## src/rtl/cpu_run_ctrl.sv

```systemverilog
// rtl/cpu_run_ctrl.sv - run-control sequencer for the 8-bit single-cycle CPU
//
// Holds the CPU in reset after power-up or soft reset, then gates CPU state
// updates through o_cpu_en. Supports start/resume, external halt, single-step,
// PC breakpoint, halt-opcode detection and an executed-cycle watchdog.
//
// Ports:
//   i_clk          clock
//   i_reset        asynchronous active-high reset
//   i_soft_rst     pulse: re-enter reset hold (synchronous, highest priority)
//   i_start        pulse: run from IDLE / resume from HALT
//   i_halt_req     level: stop before next instruction
//   i_step_req     pulse: execute exactly one instruction
//   i_bp_enable    breakpoint armed
//   i_bp_addr      breakpoint PC
//   i_pc           current CPU PC
//   i_instr        current CPU instruction (opcode in [23:20])
//   o_cpu_rst      registered reset to the CPU
//   o_cpu_en       CPU state-update enable
//   o_halted       high while halted
//   o_halt_cause   0 none, 1 ext, 2 bp, 3 halt-op, 4 watchdog, 5 step
//   o_cycle_count  instructions executed since last start from IDLE
module cpu_run_ctrl #(
  parameter int         PC_W        = 8,
  parameter int         CNT_W       = 16,
  parameter int         RST_CYCLES  = 4,
  parameter logic [3:0] HALT_OPCODE = 4'hF,
  parameter int         WDOG_LIMIT  = 1000
) (
  input  logic             i_clk,
  input  logic             i_reset,
  input  logic             i_soft_rst,
  input  logic             i_start,
  input  logic             i_halt_req,
  input  logic             i_step_req,
  input  logic             i_bp_enable,
  input  logic [PC_W-1:0]  i_bp_addr,
  input  logic [PC_W-1:0]  i_pc,
  input  logic [23:0]      i_instr,
  output logic             o_cpu_rst,
  output logic             o_cpu_en,
  output logic             o_halted,
  output logic [2:0]       o_halt_cause,
  output logic [CNT_W-1:0] o_cycle_count
);

  localparam logic [2:0] S_RST_HOLD = 3'd0;
  localparam logic [2:0] S_IDLE     = 3'd1;
  localparam logic [2:0] S_RUN      = 3'd2;
  localparam logic [2:0] S_STEP     = 3'd3;
  localparam logic [2:0] S_HALT     = 3'd4;

  localparam logic [2:0] C_NONE = 3'd0;
  localparam logic [2:0] C_EXT  = 3'd1;
  localparam logic [2:0] C_BP   = 3'd2;
  localparam logic [2:0] C_HOP  = 3'd3;
  localparam logic [2:0] C_WDOG = 3'd4;
  localparam logic [2:0] C_STEP = 3'd5;

  localparam int              HOLD_W    = (RST_CYCLES > 1) ? $clog2(RST_CYCLES) : 1;
  localparam logic [HOLD_W-1:0] HOLD_LAST = HOLD_W'(RST_CYCLES - 1);
  localparam logic [CNT_W-1:0]  CNT_MAX   = '1;
  localparam logic [CNT_W-1:0]  WDOG_CNT  = CNT_W'(WDOG_LIMIT);
  localparam logic              WDOG_ON   = (WDOG_LIMIT != 0);

  logic [2:0]        r_state;
  logic [HOLD_W-1:0] r_hold_cnt;
  logic              r_cpu_rst;
  logic              r_skip_bp;
  logic [2:0]        r_halt_cause;
  logic [CNT_W-1:0]  r_cycle_count;

  logic [2:0]        w_next_state;
  logic              w_is_halt_op;
  logic              w_bp_hit;
  logic              w_wdog_hit;
  logic [2:0]        w_run_stop_cause;
  logic [2:0]        w_step_stop_cause;
  logic              w_exec;
  logic              w_unused_instr;

  // Only the opcode field matters here.
  assign w_unused_instr = ^i_instr[19:0];

  assign w_is_halt_op = (i_instr[23:20] == HALT_OPCODE);
  // r_skip_bp lets a resume execute the instruction sitting on the breakpoint.
  assign w_bp_hit     = i_bp_enable && (i_pc == i_bp_addr) && !r_skip_bp;
  // Watchdog looks at executed cycles only, so halted time never counts.
  assign w_wdog_hit   = WDOG_ON && (r_cycle_count == WDOG_CNT);

  always_comb begin
    w_run_stop_cause = C_NONE;
    if (i_halt_req)        w_run_stop_cause = C_EXT;
    else if (w_bp_hit)     w_run_stop_cause = C_BP;
    else if (w_is_halt_op) w_run_stop_cause = C_HOP;
    else if (w_wdog_hit)   w_run_stop_cause = C_WDOG;

    // Breakpoint and watchdog do not apply to a single step.
    w_step_stop_cause = C_NONE;
    if (i_halt_req)        w_step_stop_cause = C_EXT;
    else if (w_is_halt_op) w_step_stop_cause = C_HOP;

    w_exec = 1'b0;
    case (r_state)
      S_RUN:   w_exec = (w_run_stop_cause == C_NONE);
      S_STEP:  w_exec = (w_step_stop_cause == C_NONE);
      default: w_exec = 1'b0;
    endcase
  end

  always_comb begin
    w_next_state = r_state;
    case (r_state)
      S_RST_HOLD: if (r_hold_cnt == HOLD_LAST) w_next_state = S_IDLE;
      S_IDLE, S_HALT: begin
        // A held halt request blocks both start and step.
        if (!i_halt_req) begin
          if (i_start)         w_next_state = S_RUN;
          else if (i_step_req) w_next_state = S_STEP;
        end
      end
      S_RUN:   if (!w_exec) w_next_state = S_HALT;
      S_STEP:  w_next_state = S_HALT;
      default: w_next_state = S_RST_HOLD;
    endcase
  end

  always_ff @(posedge i_clk or posedge i_reset) begin
    if (i_reset) begin
      r_state       <= S_RST_HOLD;
      r_hold_cnt    <= '0;
      r_cpu_rst     <= 1'b1;
      r_skip_bp     <= 1'b0;
      r_halt_cause  <= C_NONE;
      r_cycle_count <= '0;
    end else if (i_soft_rst) begin
      r_state       <= S_RST_HOLD;
      r_hold_cnt    <= '0;
      r_cpu_rst     <= 1'b1;
      r_skip_bp     <= 1'b0;
      r_halt_cause  <= C_NONE;
      r_cycle_count <= '0;
    end else begin
      r_state   <= w_next_state;
      r_cpu_rst <= (w_next_state == S_RST_HOLD);

      if (r_state == S_RST_HOLD) r_hold_cnt <= r_hold_cnt + 1'b1;

      if (w_exec && (r_cycle_count != CNT_MAX)) r_cycle_count <= r_cycle_count + 1'b1;

      case (r_state)
        S_IDLE: begin
          if (w_next_state == S_RUN) begin
            r_cycle_count <= '0;
            r_halt_cause  <= C_NONE;
            r_skip_bp     <= 1'b0;
          end else if (w_next_state == S_STEP) begin
            r_halt_cause  <= C_NONE;
          end
        end
        S_HALT: begin
          if (w_next_state == S_RUN) begin
            r_halt_cause <= C_NONE;
            r_skip_bp    <= 1'b1;
          end else if (w_next_state == S_STEP) begin
            r_halt_cause <= C_NONE;
          end
        end
        S_RUN: begin
          if (w_exec) r_skip_bp    <= 1'b0;
          else        r_halt_cause <= w_run_stop_cause;
        end
        S_STEP: begin
          r_halt_cause <= w_exec ? C_STEP : w_step_stop_cause;
        end
        default: ;
      endcase
    end
  end

  assign o_cpu_rst     = r_cpu_rst;
  assign o_cpu_en      = w_exec;
  assign o_halted      = (r_state == S_HALT);
  assign o_halt_cause  = r_halt_cause;
  assign o_cycle_count = r_cycle_count;

endmodule

```

## config.mk

```make
export PLATFORM = asap7
export DESIGN_NAME = cpu_run_ctrl
export DESIGN_NICKNAME = d
export VERILOG_FILES = /design/src/rtl/cpu_run_ctrl.sv
export SDC_FILE = /design/constraint.sdc
export NUM_CORES = 1
export LEC_CHECK = 0
export ABC_AREA = 1
export BUFFER_PORTS_ARGS = -buffer_cell BUFx4_ASAP7_75t_R
export CELL_PAD_IN_SITES_DETAIL_PLACEMENT = 1
export CELL_PAD_IN_SITES_GLOBAL_PLACEMENT = 1
export CORE_MARGIN = 1.2
export CORE_UTILIZATION = 41
export CORNER = WC
export DETAILED_ROUTE_END_ITERATION = 10
export PLACE_DENSITY_LB_ADDON = 0.3
export REMOVE_ABC_BUFFERS = 1
export SYNTH_ARGS = -nofsm -noshare
export SYNTH_HDL_FRONTEND = slang
export SYNTH_SLANG_ARGS = --single-unit
```

## constraint.sdc

```tcl
# times in ps, capacitances in fF
create_clock -name i_clk -period 580 [get_ports i_clk]
set_input_delay 0 -clock i_clk [delete_from_list [all_inputs] [get_ports i_clk]]
set_output_delay 0 -clock i_clk [all_outputs]
set_load 2 [all_outputs]
```

==> results of run 1 <==
==> worst max path at each step <==
stage | start | to | depth (start not counted)
after floorplan | o_cycle_count[5]$_DFF_PP0_ | o_cycle_count[14]$_DFF_PP0_ | 11
after global placement | o_cycle_count[15]$_DFF_PP0_ | o_cycle_count[9]$_DFF_PP0_ | 11
after detailed placement | o_cycle_count[15]$_DFF_PP0_ | o_cycle_count[9]$_DFF_PP0_ | 11
after CTS | o_cycle_count[15]$_DFF_PP0_ | o_cycle_count[9]$_DFF_PP0_ | 11
after global routing | o_cycle_count[15]$_DFF_PP0_ | o_cycle_count[9]$_DFF_PP0_ | 11
final | o_cycle_count[15]$_DFF_PP0_ | o_cycle_count[9]$_DFF_PP0_ | 11
==> cell families (layout without fill, tap and decap cells) <==
logic type      Yosys count  in the layout  share of synthesized area [%]
other cells               1             26                          0.137
xor+xnor                 11             11                           5.52
simple gates            119            119                           38.6
buf+inv                  49            112                           9.40
compound gates           43             43                           15.5
flops                    26             26                           30.9
==> final cells by class <==
class	count	area, um2
inverters	44	2.25
clock buffers	4	0.394
multi-input cells	173	19.0
well taps	64	1.87
repair buffers	64	6.07
fillers	575	35.0
tie cells	26	1.14
flip-flops and latches	26	9.86
==> placed cells by master (no fill, tap or decap), types with 6 or more instances in the layout <==
| cell type | netlist | layout |
|---|---|---|
| AND2x2_ASAP7_75t_R | 18 | 18 |
| AND3x1_ASAP7_75t_R | 15 | 15 |
| AO21x1_ASAP7_75t_R | 6 | 6 |
| AOI21x1_ASAP7_75t_R | 16 | 16 |
| BUFx2_ASAP7_75t_R | 0 | 19 |
| BUFx4_ASAP7_75t_R | 0 | 48 |
| DFFASRHQNx1_ASAP7_75t_R | 26 | 26 |
| INVx1_ASAP7_75t_R | 33 | 33 |
| NAND2x1_ASAP7_75t_R | 27 | 27 |
| NAND2x2_ASAP7_75t_R | 7 | 7 |
| NAND3x1_ASAP7_75t_R | 6 | 6 |
| NOR2x1_ASAP7_75t_R | 25 | 25 |
| NOR2x2_ASAP7_75t_R | 6 | 6 |
| NOR3x1_ASAP7_75t_R | 6 | 6 |
| OA21x2_ASAP7_75t_R | 7 | 7 |
| OAI21x1_ASAP7_75t_R | 9 | 9 |
| TIEHIx1_ASAP7_75t_R | 1 | 26 |
| XOR2x2_ASAP7_75t_R | 8 | 8 |
==> per-layer routing <==
layer	track usage, %	up-vias
M7	0	-
M6	0	0
M5	1.63	0
M4	1.61	22
M3	14.4	84
M2	16.1	1323
M1	-	931
==> power by group <==
part           switching, mW  internal, mW  total, mW
logic                0.00908       0.00885     0.0184
clock network         0.0129       0.00875     0.0216
registers           0.000495        0.0246     0.0251
==> through the flow <==
| stage | total power, mW | hold WS, ps | std cells |
|---|---|---|---|
| finish | 0.0651 | -2.72 | 401 |
| global route | 0.0680 | 1.88 | 401 |
| CTS | 0.0657 | 0.899 | 401 |
| detailed placement | 0.0438 | 31.8 | 390 |
| global placement | 0.0436 | 31.9 | 390 |
| floorplan | 0.0375 | -9.83 | 269 |
==> worst max-delay path: cells and delay by family (launching register included) <==
kind	cells	cell delay, ps
buffers and inverters	1	19
DFF	1	133
and+or+nand+nor	7	270
AOI/OAI and AO/OA	3	84
==> registers in the layout (all words and copies together) (netlist names) <==
name,flops
r_skip_bp,1
o_cycle_count,16
o_halt_cause,3
r_hold_cnt,2
r_state,3
o_cpu_rst,1
==> what timing repair did <==
| action | 4_1_cts | 5_1_grt |
|---|---|---|
| gates resized for setup | 0 | 0 |
| hold buffers | 7 | 0 |
| endpoints found under the hold margin | 26 | 0 |
==> impl_metrics.csv, run 1 <==
group,metric,value,unit
synth,synth_top_cells_by_area,"DFFASRHQNx1_ASAP7_75t_R, NAND2x1_ASAP7_75t_R, NOR2x1_ASAP7_75t_R, AOI21x1_ASAP7_75t_R, AND2x2_ASAP7_75t_R",
setup_path,worst-endpoint-required,630,ps
place,dpl.hpwl,573,um
detailed_routing,topRoutingLayerUsed,"M5",
setup_path,critPathKind,"flop to flop",
clocking,cts-buffers-inserted,3,
die,rows,32,
clocking,clock_tree_from_tritoncts,"done",
synth,synthesis.instances,249,
setup_path,crit_path_top_delay_cell,"DFFASRHQNx1_ASAP7_75t_R",
synth,synthFlopType,"DFFASRHQNx1_ASAP7_75t_R",
synth,yosysWarnings,1,
detailed_routing,dr.first_iter.drc_count,43,
die,die-height,11.2,um
final_layout,area_of_all_placed_cells_without_fillers,40.6,um2
clocking,cts_max_path_buffers,2,
setup_path,critical_path_cell_by_cell,"NAND2x1 > NOR2x1 > NAND2x1 > NOR2x1 > AOI21x1 > AOI21x1 > NOR2x2 > NAND2x2 > NOR2x1 > INVx1 > AOI21x1",
grt,grt_pass1_vias,2382,
timing,timing.final.crit_share,92.4,%
synth,async_flop_share,100,%
final_layout,fraction_of_layout_instances_using_a_drive_strength_above_1,39.8,%
setup_path,critical_path.reg2reg.startpoint,"o_cycle_count[15]$_DFF_PP0_",
synth,synth_top_cell_by_area,"DFFASRHQNx1_ASAP7_75t_R",
power,power_leakage,514,nW
final_layout,layout.nets,385,
final_layout,flow.area_growth_from_synthesis,27.1,%
final_layout,num_antenna_cells,0,
clocking,cts.sinks,26,
detailed_routing,wl_m2,286,um
synth,post_synth_num_cell_types,33,
status,status,"finished, violations left",
clocking,worstSkewPairLatency,76,ps
place,place.gp.congestion,0.556,
grt,largest_net_degree_at_the_start_of_global_routing,19,
timing,max_slew.worst_pin.slew,198,ps
die,ioPinCount,69,
timing,setup_violations,0,
detailed_routing,route.m3.wl,331,um
detailed_routing,drt_drc_violations_left,0,
synth,postSynthAreaPerCell,0.128,um2
place,port-buffer-count,48,
setup_path,worst_ep_arrival_time,585,ps
die,die_width,11.2,um
clocking,cts-root-buf,"BUFx2_ASAP7_75t_R",
detailed_routing,avgRoutedWirePerCell,1.70,um
die,core,75.6,um2
detailed_routing,num_vias,2360,
timing,post-route-worst-setup-slack,44.2,ps
setup_path,timing.reg2reg.setup_slack,44,ps
synth,synthTopCellsByCount,"INVx1_ASAP7_75t_R, NAND2x1_ASAP7_75t_R, DFFASRHQNx1_ASAP7_75t_R",
synth,ys_ff_latch,26,
detailed_routing,drt_pass1_iterations,2,
setup_path,crit_path_end_kind,"flop",
clocking,postCtsSetupRepairBufs,0,
timing,hold_viol,7,
power,power_density,1600,nW/um2
clocking,cts_htree_levels,1,
synth,synth.cell_area,31.9,um2
status,failed_checks,"negative hold slack",
timing,timing_max_transition_violations_final,0,
die,floorplan.initialDensity,42.3,%
hold_path,hold_class,"primary input to asynchronous set/reset pin",
timing,timing.setup.tns,0,ps
setup_path,crit_path_max_incr_delay,133,ps
grt,grt_pass1_wl,1130,um
detailed_routing,m4_length,47,um
detailed_routing,via_per_inst,5.89,
die,design.die.area,126,um2
place,dpl_worst_slack,55.5,ps
grt,grt_use_total,6.97,%
synth,synth_seq_area_share,30.9,%
detailed_routing,postRouteAntennaNets,0,
setup_path,critical_path.reg2reg.endpoint,"o_cycle_count[9]$_DFF_PP0_",
detailed_routing,wl,682,um
power,vdd_drop_max,715,uV
timing,timing.fmax,1.87,GHz
timing,clock_skew,8.10,ps
timing,period_minus_ws_final,536,ps
timing,slew_headroom,38.2,%
clocking,clk_transition_reported_paths,71,ps
flow_run,max-cap-violations,0,
synth,synthMostInstantiatedCell,"INVx1_ASAP7_75t_R",
final_layout,post-route-util,53.7,%
setup_path,start_kind,"flop",
setup_path,reg2reg_depth,11,
place,placed_area,39.7,um2
timing,rsz0062_at_grt,"false",
grt,grt_overflow_total,0,
timing,holdWs,-2.72,ps
setup_path,cp_max_fo,18,
synth,synth_largest_type_area_fraction,30.9,%
(Power assumes the default switching activity.)
==> run 2, diff against run 1 <==
--- a/config.mk
+++ b/config.mk
@@ -9,6 +9,7 @@
 export BUFFER_PORTS_ARGS = -buffer_cell BUFx4_ASAP7_75t_R
 export CELL_PAD_IN_SITES_DETAIL_PLACEMENT = 1
 export CELL_PAD_IN_SITES_GLOBAL_PLACEMENT = 1
+export CORE_ASPECT_RATIO = 0.75
 export CORE_MARGIN = 1.2
 export CORE_UTILIZATION = 41
 export CORNER = WC
==> impl_metrics.csv, run 2 (synthesis results as in run 1) <==
group,metric,value,unit
status,status,"completed",
clocking,clk_transition_reported_paths,74,ps
hold_path,hold_class,"primary input to flop",
setup_path,crit_path_end_kind,"flop",
clocking,cts-root-buf,"BUFx2_ASAP7_75t_R",
final_layout,layout.cells.most_common_list,"BUFx4_ASAP7_75t_R, INVx1_ASAP7_75t_R, NAND2x1_ASAP7_75t_R, DFFASRHQNx1_ASAP7_75t_R, TIEHIx1_ASAP7_75t_R",
detailed_routing,num_vias,2360,
grt,grt.m3_usage,12.9,%
clocking,postCtsSetupRepairBufs,0,
setup_path,start_kind,"flop",
place,dpl.hpwl,567,um
timing,setup_violations,0,
detailed_routing,dr.first_iter.drc_count,19,
clocking,cts.sinks,26,
grt,grt_pass1_vias,2353,
detailed_routing,avgRoutedWirePerCell,1.70,um
clocking,clock_tree_from_tritoncts,"done",
timing,timing_max_transition_violations_final,0,
detailed_routing,postRouteAntennaNets,0,
place,port-buffer-count,48,
clocking,cts_htree_levels,1,
grt,grt_pass1_wl,1140,um
power,power_leakage,514,nW
setup_path,worst-endpoint-required,635,ps
die,design.die.area,126,um2
die,rows,27,
final_layout,layout.nets,388,
die,floorplan.initialDensity,43.4,%
setup_path,crit_path_top_delay_cell,"DFFASRHQNx1_ASAP7_75t_R",
detailed_routing,drt_drc_violations_left,0,
power,design_power_total,0.0621,mW
timing,timing.setup.tns,0,ps
final_layout,fraction_of_layout_instances_using_a_drive_strength_above_1,40.3,%
place,place.gp.congestion,0.566,
setup_path,critical_path_cell_by_cell,"OR3x1 > NOR2x2 > NAND2x2 > INVx4 > AND3x2 > NOR2x2 > NAND3x1 > NAND2x1 > NOR2x1",
die,die_width,12.6,um
setup_path,timing.critical_path.mode_cell,"NOR2x2_ASAP7_75t_R",
timing,slew_headroom,55.0,%
setup_path,cp-startpoint,"o_cycle_count[2]$_DFF_PP0_",
detailed_routing,drt_pass1_iterations,4,
final_layout,final.fill_count,574,
final_layout,num_antenna_cells,0,
setup_path,critical_path.reg2reg.startpoint,"o_cycle_count[2]$_DFF_PP0_",
final_layout,finish.cell_count_without_fillers,394,
setup_path,crit_path_max_incr_delay,140,ps
flow_run,max-cap-violations,0,
setup_path,cp_max_fo,18,
final_layout,largest_register_ff_count,16,
timing,max_slew.worst_pin.slew,144,ps
grt,largest_net_degree_at_the_start_of_global_routing,19,
timing,timing.fmax,1.86,GHz
grt,global_route.usage.m2,16.8,%
clocking,cts-buffers-inserted,3,
setup_path,worst_ep_arrival_time,592,ps
hold_path,holdCritStartpoint,"i_instr[21]",
detailed_routing,via_per_inst,5.99,
die,ioPinCount,69,
setup_path,critPathKind,"flop to flop",
timing,hold_viol,0,
timing,timing.final.crit_share,92.6,%
place,placedCellCount,379,
timing,clock_skew,9.04,ps
grt,gr-usage-m4,1.76,%
timing,period_minus_ws_final,537,ps
grt,grt_use_total,6.80,%
grt,grt_most_used_layer,"M2",
timing,rsz0062_at_grt,"false",
die,die-height,10.0,um
grt,grt_overflow_total,0,
clocking,cts_max_path_buffers,2,
power,vdd_drop_max,930,uV
die,core,73.6,um2
clocking,worstSkewPairLatency,78,ps
detailed_routing,wl,671,um
final_layout,flow.area_growth_from_synthesis,26.6,%
final_layout,final_common_cell,"BUFx4_ASAP7_75t_R",
power,power_density,1540,nW/um2
clocking,post_cts_resize_count,0,
[run 2: cell types whose count changed in the layout (fill, tap and decap cells not counted)]
| cell | change |
|---|---|
| BUFx2_ASAP7_75t_R | +3 |
| INVx3_ASAP7_75t_R | +1 |
| BUFx8_ASAP7_75t_R | -1 |
[run 2: layer usage]
layer  routed length [um]  vias up  part of all wire (%)
M1                      -      936                     -
M2                    304     1302                    45
M3                    303      104                    45
M4                     45       18                   6.7
M5                     18        0                   2.7
M6                      0        0                     0
M7                      0        -                     0
[run 2: metrics by stage]
step / instance area, um2 / utilization (%) / setup slack (ps) / hold WS (ps)
after floorplan: 32.3 / - / 74.8 / -9.83
after global placement: 39.3 / 53.4 / 55.1 / 31.8
after detailed placement: 39.3 / 53.4 / 52.6 / 32.0
after CTS: 40.4 / 54.9 / 41.2 / 13.5
after global routing: 40.4 / 54.9 / 17.0 / 17.0
final: 40.4 / 54.9 / 42.9 / 13.9
[run 2: worst paths after layout]
path                                          endpoint  slack [ps]  cells past startpoint
hold / removal             o_halt_cause[1]$_DFFE_PP0P_          14                      6
min in group asynchronous        r_skip_bp$_DFFE_PP0P_          25                      5
setup / recovery            o_cycle_count[6]$_DFF_PP0_          43                      9
setup reg to reg            o_cycle_count[6]$_DFF_PP0_          43                      9
hold reg to reg            o_halt_cause[1]$_DFFE_PP0P_          81                      1
max in group asynchronous   o_cycle_count[4]$_DFF_PP0_         409                      6
[run 2: timing repair]
action | CTS | global route
hold endpoints to repair | 20 | 0
hold buffers | 11 | 0
setup endpoints to repair | 0 | 0
[run 2: where the power goes]
group          total [mW]  internal (mW)  leakage [nW]  switching, mW
Combinational      0.0188        0.00912           462        0.00918
Clock              0.0182        0.00487          3.89         0.0133
Sequential         0.0251         0.0246          48.7       0.000513
Total              0.0621         0.0386           514         0.0230
[run 2: area by class of cell]
cell class | count | area (um2) | area share (%)
timing repair buffer | 67 | 6.28 | 15.5
tie | 26 | 1.14 | 2.81
multi-input combinational | 173 | 19.0 | 47.1
tap | 54 | 1.57 | 3.89
clock buffer | 3 | 0.219 | 0.541
clock inverter | 1 | 0.0729 | 0.180
sequential | 26 | 9.86 | 24.4
inverter | 44 | 2.25 | 5.55
[run 2: critical path: cells and delay by family (launching register included)]
kind          cells  cell delay, ps
simple gates      8             347
flops             1             140
buf+inv           1              24
==> run 3, diff against run 2 <==
==> constraint.sdc (replaced) <==
# times in ps, capacitances in fF
create_clock -name i_clk -period 520 [get_ports i_clk]
set_input_delay 0 -clock i_clk [delete_from_list [all_inputs] [get_ports i_clk]]
set_output_delay 0 -clock i_clk [all_outputs]
set_load 2 [all_outputs]
==> impl_metrics.csv, run 3 (synthesis results as in run 1) <==
group,metric,value,unit
clocking,worstSkewPairLatency,78,ps
final_layout,fraction_of_layout_instances_using_a_drive_strength_above_1,43.3,%
clocking,cts_htree_levels,1,
detailed_routing,drt_drc_violations_left,0,
detailed_routing,num_vias,2431,
die,floorplan.initialDensity,43.4,%
clocking,cts_max_path_buffers,2,
timing,setup_violations,0,
grt,grt_pass1_wl,1140,um
timing,max_slew.worst_pin.slew,134,ps
clocking,clk_transition_reported_paths,74,ps
final_layout,flow.area_growth_from_synthesis,31.2,%
setup_path,worst_ep_arrival_time,544,ps
final_layout,layout.cells.most_common_list,"BUFx4_ASAP7_75t_R, BUFx2_ASAP7_75t_R, INVx1_ASAP7_75t_R, NAND2x1_ASAP7_75t_R",
setup_path,start_kind,"flop",
detailed_routing,wl,703,um
clocking,cts.sinks,26,
power,power_density,1670,nW/um2
power,vdd_drop_max,850,uV
timing,timing.fmax,2.03,GHz
final_layout,final.fill_count,588,
final_layout,num_antenna_cells,0,
hold_path,hold_class,"primary input to flop",
place,port-buffer-count,48,
final_layout,largest_register_ff_count,16,
clocking,cts-root-buf,"BUFx2_ASAP7_75t_R",
setup_path,cp_max_fo,13,
grt,grt_use_total,6.86,%
grt,grt_overflow_total,0,
timing,post-route-worst-setup-slack,26.6,ps
final_layout,final_common_cell,"BUFx4_ASAP7_75t_R",
timing,hold_viol,0,
detailed_routing,avgRoutedWirePerCell,1.71,um
setup_path,critPathKind,"flop to flop",
die,die-height,10.0,um
place,place.gp.congestion,0.564,
place,dpl_worst_slack,18.2,ps
timing,slew_headroom,58.0,%
final_layout,layout.nets,406,
clocking,cts-buffers-inserted,3,
die,design.die.area,126,um2
flow_run,max-cap-violations,0,
status,status,"completed",
power,power_leakage,557,nW
timing,clock_skew,7.92,ps
timing,timing.setup.tns,0,ps
grt,grt_pass1_vias,2324,
detailed_routing,drt_pass1_iterations,2,
detailed_routing,via_per_inst,5.90,
timing,timing_max_transition_violations_final,0,
timing,rsz0062_at_grt,"false",
setup_path,worst-endpoint-required,571,ps
timing,timing.final.crit_share,94.9,%
clocking,clock_tree_from_tritoncts,"done",
detailed_routing,postRouteAntennaNets,0,
setup_path,crit_path_end_kind,"flop",
die,die_width,12.6,um
power,design_power_total,0.0699,mW
die,ioPinCount,69,
timing,period_minus_ws_final,493,ps
grt,largest_net_degree_at_the_start_of_global_routing,20,
detailed_routing,dr.first_iter.drc_count,28,
die,rows,27,
die,core,73.6,um2
place,dpl.hpwl,574,um
run 3: per-stage QoR:
| stage | util, % | area (um2) | instances | hold slack (ps) |
|---|---|---|---|---|
| final | 56.9 | 41.9 | 412 | 10.2 |
| after global routing | 56.9 | 41.9 | 412 | 11.9 |
| after CTS | 55.8 | 41.1 | 403 | 11.0 |
| after detailed placement | 54.2 | 39.9 | 387 | 31.7 |
| after global placement | 54.2 | 39.9 | 387 | 31.3 |
| after floorplan | - | 32.3 | 269 | -9.83 |
run 3: what timing repair did:
action / in CTS / in global routing
hold buffers: 12 / 0
endpoints found under the setup margin: 0 / 12
gates resized for setup: 0 / 1
endpoints found under the hold margin: 21 / 0
setup buffers: 0 / 9
run 3: path summary, 6_finish.rpt:
path / slack, ps / depth (start not counted) / to / start
setup / recovery: 27 / 10 / o_cycle_count[9]$_DFF_PP0_ / o_cycle_count[8]$_DFF_PP0_
hold / removal: 10 / 6 / o_halt_cause[1]$_DFFE_PP0P_ / i_instr[21]
setup reg to reg: 27 / 10 / o_cycle_count[9]$_DFF_PP0_ / o_cycle_count[8]$_DFF_PP0_
hold reg to reg: 83 / 1 / o_halt_cause[0]$_DFFE_PP0P_ / o_halt_cause[0]$_DFFE_PP0P_
max in group asynchronous: 375 / 7 / o_cycle_count[15]$_DFF_PP0_ / i_reset
min in group asynchronous: 26 / 6 / o_cpu_rst$_DFF_PP1_ / i_reset
run 3: layout make-up:
class	instances	area [um2]	share of cell area, %
clock buffer	3	0.219	0.522
clock inverter	1	0.0729	0.174
multi-input combinational	173	19.0	45.4
inverter	44	2.25	5.36
timing repair buffer	85	7.76	18.5
tap	54	1.57	3.76
tie	26	1.14	2.71
sequential	26	9.86	23.5
run 3: metal layers:
metal  up-vias  GRT usage [%]  routed length (um)
M6           0              0                   0
M4          20           1.85                  46
M1         972              -                   -
M2        1340           17.4                 326
M3          99           12.5                 308
M7           -              0                   0
M5           0           1.53                  21
run 3: power breakdown:
part	switching, mW	internal [mW]	total [mW]
sequential	0.000538	0.0274	0.0280
combinational	0.0103	0.0106	0.0214
clock	0.0151	0.00544	0.0205
run 3: critical path, cell delays in order, from the launching register on:
cell and delay [ps]:
DFFASRHQNx1_ASAP7_75t_R 133, NOR2x2_ASAP7_75t_R 24, BUFx2_ASAP7_75t_R 47, AND3x1_ASAP7_75t_R 55
AND3x2_ASAP7_75t_R 56, NOR2x2_ASAP7_75t_R 21, BUFx6f_ASAP7_75t_R 39, BUFx6f_ASAP7_75t_R 32
NAND2x2_ASAP7_75t_R 13, NAND2x1_ASAP7_75t_R 18, AOI21x1_ASAP7_75t_R 19
